==> config.mk <==
export PLATFORM = asap7
export DESIGN_NAME = seg_scan_ctrl
export DESIGN_NICKNAME = d
export VERILOG_FILES = /design/src/rtl/seg_scan_ctrl.sv
export SDC_FILE = /design/constraint.sdc
export NUM_CORES = 1
export LEC_CHECK = 0
export ABC_CLOCK_PERIOD_IN_PS = 960
export BUFFER_PORTS_ARGS = -buffer_cell BUFx4_ASAP7_75t_R
export CAP_MARGIN = 20
export CELL_PAD_IN_SITES_DETAIL_PLACEMENT = 1
export CELL_PAD_IN_SITES_GLOBAL_PLACEMENT = 2
export CORE_MARGIN = 1
export CORE_UTILIZATION = 48
export CORNER = TC
export CTS_BUF_LIST = BUFx8_ASAP7_75t_R
export DETAILED_ROUTE_END_ITERATION = 12
export MAX_ROUTING_LAYER = M5
export PLACE_DENSITY = 0.93
export SLEW_MARGIN = 20
export SYNTH_ARGS = -nofsm -noshare
export SYNTH_HDL_FRONTEND = slang
export SYNTH_SLANG_ARGS = --single-unit
export TNS_END_PERCENT = 10
==> constraint.sdc <==
# times in ps, capacitances in fF
create_clock -name clk -period 960 [get_ports clk]
set_input_delay 48 -clock clk [delete_from_list [all_inputs] [get_ports clk]]
set_output_delay 48 -clock clk [all_outputs]
set_load 1 [all_outputs]
==> src/rtl/seg_scan_ctrl.sv <==
// Multiplexed 7-segment scan controller: a shadow register set feeds an active copy that is swapped
// at frame boundaries, then one digit per prescaler tick is driven with optional blanking.
module seg_scan_ctrl #(
   parameter int unsigned CPU_WIDTH  = 16,
   parameter int unsigned DIGITS     = 8,
   parameter int unsigned SCAN_DIV   = 1000,
   parameter int unsigned ACTIVE_LOW = 0
) (
   input  logic                 clk,
   input  logic                 rst,
   input  logic                 we,
   input  logic [1:0]           addr,
   input  logic [CPU_WIDTH-1:0] wdata,
   output logic [DIGITS-1:0]    tube_en,
   output logic [7:0]           seg_led,
   output logic                 frame_done
);

   localparam int unsigned CNT_W = (SCAN_DIV > 1) ? $clog2(SCAN_DIV) : 1;
   localparam int unsigned IDX_W = (DIGITS > 1) ? $clog2(DIGITS) : 1;
   localparam logic [CNT_W-1:0]  CNT_LAST = CNT_W'(SCAN_DIV - 1);
   localparam logic [IDX_W-1:0]  IDX_LAST = IDX_W'(DIGITS - 1);
   localparam logic [31:0]       VIS_MASK = 32'((64'd1 << (4 * DIGITS)) - 64'd1);
   localparam bit                POL      = (ACTIVE_LOW != 0);
   localparam logic [DIGITS-1:0] TUBE_OFF = {DIGITS{POL}};
   localparam logic [7:0]        SEG_OFF  = {8{POL}};
   localparam logic [1:0]        A_LO = 2'd0, A_HI = 2'd1, A_CTRL = 2'd2, A_DP = 2'd3;

   logic [CNT_W-1:0]  cnt_q, cnt_d;
   logic [IDX_W-1:0]  idx_q, idx_d;
   logic [31:0]       shd_data_q, shd_data_d, act_data_q, act_data_d;
   logic [7:0]        shd_dp_q, shd_dp_d, act_dp_q, act_dp_d;
   logic              pend_q, pend_d;
   logic              en_q, en_d, lzs_q, lzs_d;
   logic [7:0]        blank_q, blank_d;
   logic [DIGITS-1:0] tube_q, tube_d;
   logic [7:0]        seg_q, seg_d;
   logic              fdone_q, fdone_d;

   logic              tick, wrap, blank_dig;
   logic [IDX_W-1:0]  idx_nxt;
   logic [31:0]       src_data, vis;
   logic [7:0]        src_dp, seg_raw;
   logic [4:0]        shamt;
   logic [DIGITS-1:0] tube_raw;
   logic              unused_wdata;

   assign unused_wdata = ^wdata;

   function automatic logic [6:0] hex7(input logic [3:0] n);
      case (n)
         4'h0: hex7 = 7'h3F;  4'h1: hex7 = 7'h06;  4'h2: hex7 = 7'h5B;  4'h3: hex7 = 7'h4F;
         4'h4: hex7 = 7'h66;  4'h5: hex7 = 7'h6D;  4'h6: hex7 = 7'h7D;  4'h7: hex7 = 7'h07;
         4'h8: hex7 = 7'h7F;  4'h9: hex7 = 7'h6F;  4'hA: hex7 = 7'h77;  4'hB: hex7 = 7'h7C;
         4'hC: hex7 = 7'h39;  4'hD: hex7 = 7'h5E;  4'hE: hex7 = 7'h79;
         default: hex7 = 7'h71;
      endcase
   endfunction

   // Next-state: scan timing, frame-boundary swap, register writes, then disable override
   always_comb begin
      cnt_d      = cnt_q;
      idx_d      = idx_q;
      shd_data_d = shd_data_q;
      shd_dp_d   = shd_dp_q;
      act_data_d = act_data_q;
      act_dp_d   = act_dp_q;
      pend_d     = pend_q;
      en_d       = en_q;
      lzs_d      = lzs_q;
      blank_d    = blank_q;
      tube_d     = tube_q;
      seg_d      = seg_q;
      fdone_d    = 1'b0;

      tick     = en_q && (cnt_q == CNT_LAST);
      wrap     = tick && (idx_q == IDX_LAST);
      idx_nxt  = (idx_q == IDX_LAST) ? '0 : idx_q + IDX_W'(1);
      // At a swapping boundary digit 0 must already show the incoming data
      src_data = (wrap && pend_q) ? shd_data_q : act_data_q;
      src_dp   = (wrap && pend_q) ? shd_dp_q : act_dp_q;
      shamt    = 5'(idx_nxt) << 2;
      vis      = (src_data & VIS_MASK) >> shamt;
      blank_dig = blank_q[3'(idx_nxt)] || (lzs_q && (idx_nxt != '0) && (vis == '0));
      seg_raw  = {src_dp[3'(idx_nxt)], blank_dig ? 7'd0 : hex7(vis[3:0])};
      tube_raw = DIGITS'(1) << idx_nxt;

      cnt_d = (cnt_q == CNT_LAST) ? '0 : cnt_q + CNT_W'(1);
      if (tick) begin
         idx_d   = idx_nxt;
         tube_d  = tube_raw ^ TUBE_OFF;
         seg_d   = seg_raw ^ SEG_OFF;
         fdone_d = wrap;
      end
      if (wrap && pend_q) begin
         act_data_d = shd_data_q;
         act_dp_d   = shd_dp_q;
         pend_d     = 1'b0;
      end

      if (we) begin
         case (addr)
            A_LO:   begin shd_data_d[15:0]  = wdata[15:0]; pend_d = 1'b1; end
            A_HI:   begin shd_data_d[31:16] = wdata[15:0]; pend_d = 1'b1; end
            A_DP:   begin shd_dp_d          = wdata[7:0];  pend_d = 1'b1; end
            default: begin
               en_d    = wdata[0];
               lzs_d   = wdata[1];
               blank_d = wdata[15:8];
            end
         endcase
      end

      if (!en_q) begin
         cnt_d      = '0;
         idx_d      = IDX_LAST;
         tube_d     = TUBE_OFF;
         seg_d      = SEG_OFF;
         fdone_d    = 1'b0;
         act_data_d = shd_data_q;
         act_dp_d   = shd_dp_q;
         pend_d     = 1'b0;
      end
   end

   always_ff @(posedge clk or posedge rst) begin
      if (rst) begin
         cnt_q      <= '0;
         idx_q      <= IDX_LAST;
         shd_data_q <= '0;
         shd_dp_q   <= '0;
         act_data_q <= '0;
         act_dp_q   <= '0;
         pend_q     <= 1'b0;
         en_q       <= 1'b1;
         lzs_q      <= 1'b0;
         blank_q    <= '0;
         tube_q     <= TUBE_OFF;
         seg_q      <= SEG_OFF;
         fdone_q    <= 1'b0;
      end else begin
         cnt_q      <= cnt_d;
         idx_q      <= idx_d;
         shd_data_q <= shd_data_d;
         shd_dp_q   <= shd_dp_d;
         act_data_q <= act_data_d;
         act_dp_q   <= act_dp_d;
         pend_q     <= pend_d;
         en_q       <= en_d;
         lzs_q      <= lzs_d;
         blank_q    <= blank_d;
         tube_q     <= tube_d;
         seg_q      <= seg_d;
         fdone_q    <= fdone_d;
      end
   end

   assign tube_en    = tube_q;
   assign seg_led    = seg_q;
   assign frame_done = fdone_q;

endmodule

==> Yosys cells after proc, flatten, opt, wreduce, memory -nomap -nowiden <==
Memories as Yosys holds them, arrays and structs flattened.
Index checks and enable logic that the tools add are counted.
{ "classes": {"eq_ne": 5, "shift": 2, "n_lt_le_gt_ge": 1, "reduce_logical": 14, "addsub": 2, "bitwise_logic": 1, "muxes": 24} }
{ "ops": {"columns": ["op", "count"], "rows": [
  ["$mux 32", 2],
  ["$mux 8", 6],
  ["$logic_not 32->1", 1],
  ["$shr 32x5->32", 1],
  ["$mux 10", 2],
  ["$add 10x1->10 const B", 1],
  ["$eq 10x10->1 const B", 1],
  ["$mux 3", 3],
  ["$mux 1", 8],
  ["$reduce_and 2->1", 4],
  ["$shl 1x3->8 const A", 1],
  ["$mux 7", 1],
  ["$bmux 1 s3", 2],
  ["$logic_and 1x1->1", 5],
  ["$lt 3x4->1 const B", 1],
  ["$add 3x1->3 const B", 1],
  ["$eq 3x3->1 const B", 1],
  ["$reduce_bool 3->1", 1],
  ["$reduce_or 3->1", 1],
  ["$eq 2x1->1 const B", 1],
  ["$eq 2x2->1 const B", 1],
  ["$logic_not 2->1", 1],
  ["$ne 2x1->1 const B", 1],
  ["$logic_or 1x1->1", 1],
  ["$not 1->1", 1]
]} }
{ "totals": {"regBits": 121, "memories": 1, "out_inout_bits": 17, "mem_bits_ro": 112} }
{ "memory_table": {"columns": ["name", "depth", "word_bits", "read_ports", "rd_ports_with_merged_regs", "write_ports", "line_no", "text"], "rows": [
  ["(no name shown)", 16, 7, 1, 0, 0, "51", "case (n)"]
]} }

==> Logic depth before layout (Yosys ltp) <==
{ "logic_depth": {"depth_word": 12, "mapped_depth": 13} }

==> Worst setup path before layout <==
No wires, ideal clock.
{ "synth_timing": {"path_type": "flip-flop to flip-flop", "start": "register en_q", "end": "register seg_q[2], in the netlist seg_led[2]", "path_buffers": 3, "required_ps": 941.0, "setup_time_ps": 19.0, "period_less_slack_ps": 453.2, "slack_ps": 506.8, "t_arrival_ps": 434.2, "path_stages_with_launch": 13, "path_cell_list": "DFFASRHQNx1 > OR5x1 > BUFx6f > OR2x2 > BUFx6f > OA211x2 > OR4x1 > AOI221x1 > NOR2x2 > NAND3x1 > OR5x1 > BUFx3 > AO31x2"} }
{ "synth_between": {"elab_chain_cells": 11} }
{ "synth_rtl": {"columns": ["element", "line_no", "text"], "rows": [
  ["start, declared", "34", "logic en_q, en_d, lzs_q, lzs_d;"],
  ["start signal, assigned", "149", "en_q <= en_d;"],
  ["branches (longest 11 deep; another with $mem_v2 16x7)", null, null],
  ["end signal, assigned", "153", "seg_q <= seg_d;"],
  ["end, declared", "37", "logic [7:0] seg_q, seg_d;"]
]} }
Several ways; the timed one is not identified. The select of a mux whose other input is x is not followed.
A chain may end at the register's enable or synchronous reset.

==> Final worst setup path <==
{ "layout_timing": {"start": "register idx_q[0]", "end": "register seg_q[5], in the netlist seg_led[5]"} }
{ "layout_between": {"elab_chain_cells": 11} }
{ "layout_rtl": {"columns": ["element", "line_no", "text"], "rows": [
  ["start, declared", "30", "logic [IDX_W-1:0] idx_q, idx_d;"],
  ["start signal, assigned", "143", "idx_q <= idx_d;"],
  ["branches (longest 8 deep; another with $mem_v2 16x7)", null, null],
  ["$mux 7 *", "85", "seg_raw = {src_dp[3'(idx_nxt)], blank_dig ? 7'd0 : hex7(vis[3:0])};"],
  ["$mux 8 *", "89", "if (tick) begin"],
  ["$mux 8 *", "114", "if (!en_q) begin"]
]} }
Every way passes the cells marked *. The select of a mux whose other input is x is not followed.

==> metrics.yaml <==
outcome: "complete, no violations"
cp_max_fo: 47
wl_um: 2489
vias: 7510
grt_pass1_vias: 7160
first_iter_violations: 242
crit_buf_inv: 2
fillers: 1449
wl_m4_um: 202
p_sw_frac: 0.3546
n_antenna_cell: 0
grt_pass1_wl_um: 3905
wl_per_cell_um: 2.569
fin_setup_tns_ps: 0
ctsResizeCount: 0
cpLargestDelayFamily: "simple AND/OR/NAND/NOR gates"
cp.arrival_ps: 727
start_kind: "flop"
initial_core_util: 0.4895
syn_area_per_cell_um2: 0.1471
relSlewSlack: 0.2817
cts.sinks: 121
worst_path_max_delay_cell: "OR5x1"
synth_common_cells: "DFFASRHQNx1 (121), NAND2x1 (87), OA21x2 (65)"
clkPwrFrac: 0.299
ys_seq_area_frac: 0.4360
cts-htree-levels: 4
postCtsHoldBufs: 0
cap_violations: 0
synth_cell_types: 47
power.share.sequential: 0.415
fmax_mhz: 1492
yosysTopAreaCell: "DFFASRHQNx1"
finalWeightedCongestion: 0.6154
power_leakage_nw: 85.66
die_y_um: 16.80
yosysMostFrequentCell: "DFFASRHQNx1"
critical_path_class: "reg -> reg"
synth_area_leaders: "DFFASRHQNx1 (44%), NAND2x1 (7.2%), OA21x2 (6.3%)"
period_needed_ps: 670.3
endpoint_kind: "flop"
combPwrFrac: 0.286
p_sw_w: 0.0001672
synthCells: 715
powerDensity_nw_per_um2: 3955
skew_ps: 4.893
cts_setup_buffers: 0
holdCritPathClass: "in -> async"
grt_max_degree: 76
die_w_um: 16.80
synthToLayoutAreaGrowth_pct: 13.32
grt_use_total: 0.1426
synth_top_cell_area_share: 0.4360
setup_violations: 0
grt-ovfl-total: 0
route.m3.wl_um: 1283
slew_violations: 0
required_ps: 1017
viasPerCell: 7.750
final_nets: 869
vdd_drop_max_uv: 1266
rows: 54
path_clk_slew_ps: 17
worstMarginPinSlew_ps: 229.9
yosys_warnings: 1
wl_m2_um: 970
coreArea_um2: 214.9
layout_worst_path_cycle_share: 0.6982
worstPathCellList: "BUFx3 -> OR5x1 -> NOR2x2 -> NAND2x1 -> BUFx3 -> AO221x1 -> AOI22x1 -> NAND2x2 -> NAND3x1 -> OR5x1 -> AO22x2"
finalHoldViolCount: 0
numPortBuffers: 37
synth_area_um2: 105.2
cts_tree: "built"
num_io_pins: 38
cts-buffers-inserted: 17
drc: 0
cts_buffer_depth: 2
drive_gt1_frac: 0.2729
ys_ff_latch: 121
max_stage_delay_ps: 97
hpwlAfterDp_um: 1788
ant_nets: 0
final_util: 0.5547
clkLatencyLatePin_ps: 64
internal_power_w: 0.0003042
async_reset_ff_frac: 1.000
grt_setup_unrepaired: "false"
cts-root-buf: "BUFx8"
drt-pass1-iter-count: 4
synthFlopType: "DFFASRHQNx1"
dieArea_um2: 282.4
[layer usage]
layer  vias to the layer above  global-route usage  share of wire
M1                        2705                   -              -
M2                        4365              0.2603           0.39
M3                         411              0.2241           0.52
M4                          29             0.02906          0.081
M5                           0             0.02046          0.013
M6                           0                   -              0
M7                           -                   -              0
[cell type report]
cell class | instances | area (um2) | share of cell area
Multi-Input combinational cell | 502 | 53.44 | 0.4482
Inverter | 39 | 1.735 | 0.01455
Timing Repair Buffer | 46 | 5.030 | 0.04219
Clock buffer | 19 | 3.324 | 0.02788
Tap cell | 108 | 3.149 | 0.02642
Sequential cell | 121 | 45.87 | 0.3847
Clock inverter | 13 | 1.385 | 0.01162
Tie cell | 121 | 5.293 | 0.04439
[worst paths after layout]
path                       slack [ps]           start              to  cells past startpoint
setup / recovery                  290        idx_q[0]      seg_led[5]                     11
hold / removal                     13             rst        cnt_q[1]                      2
setup reg to reg                  290        idx_q[0]      seg_led[5]                     11
hold reg to reg                    61  shd_data_q[12]  act_data_q[12]                      1
max in group asynchronous         781             rst     act_dp_q[7]                      5
min in group clk                   15        wdata[4]     shd_dp_q[4]                      2
[sequential cells by signal, indices dropped and copies added (netlist names)]
register and count:
act_data_q 32, idx_q 3, seg_led 8, shd_dp_q 8, pend_q 1, blank_q 8, en_q 1, frame_done 1
shd_data_q 32, cnt_q 10, act_dp_q 8, tube_en 8, lzs_q 1
[cells in the final DEF, fill, tap and decap left out, types with 7 or more instances in the layout]
cell,Yosys,routed
AO21x1,31,30
AO31x2,7,7
AND2x2,27,27
OA211x2,18,18
AND4x1,14,14
OAI21x1,11,11
NAND2x1,87,87
AO221x1,9,9
DFFASRHQNx1,121,121
NOR2x1,11,11
OR2x2,11,11
AOI21x1,41,41
AND3x1,64,64
OA21x2,65,65
BUFx3,1,7
BUFx4,0,37
OR3x1,28,28
NOR3x1,9,9
INVx1,39,39
BUFx8,0,19
OR4x1,11,11
TIEHIx1,1,121
[power by group through the flow]
stage	Clock, W	Sequential [W]	Combinational [W]
after global routing	0.000147	0.000197	0.000142
final	0.000141	0.000195	0.000135
after CTS	0.000142	0.000195	0.000134
after floorplan	0	0.000192	0.000123
after detailed placement	0	0.000198	0.000133
after global placement	0	0.000198	0.000131
[cells by family after synthesis]
kind of cell	Yosys count	synth area share
AND/OR/NAND/NOR	274	0.2424
AO/OA/AOI/OAI	221	0.2550
flip-flops	121	0.4360
other	1	0.0004157
XOR/XNOR	6	0.009146
adder cells (fa/ha/maj)	1	0.001247
buffers and inverters	91	0.05585
[stage by stage]
step	power [W]	hold slack, ps	area (um2)	setup WS [ps]	instances
after CTS	0.0004713	13.65	118.6	294.6	967
after global placement	0.0003284	63.60	113.9	315.1	935
after floorplan	0.0003152	58.67	110.5	446.1	835
after detailed placement	0.0003316	64.48	113.9	299.7	935
final	0.0004715	13.32	119.2	289.7	969
after global routing	0.0004857	11.47	119.2	273.0	969
No activity file was read; power rests on OpenSTA's default activity.
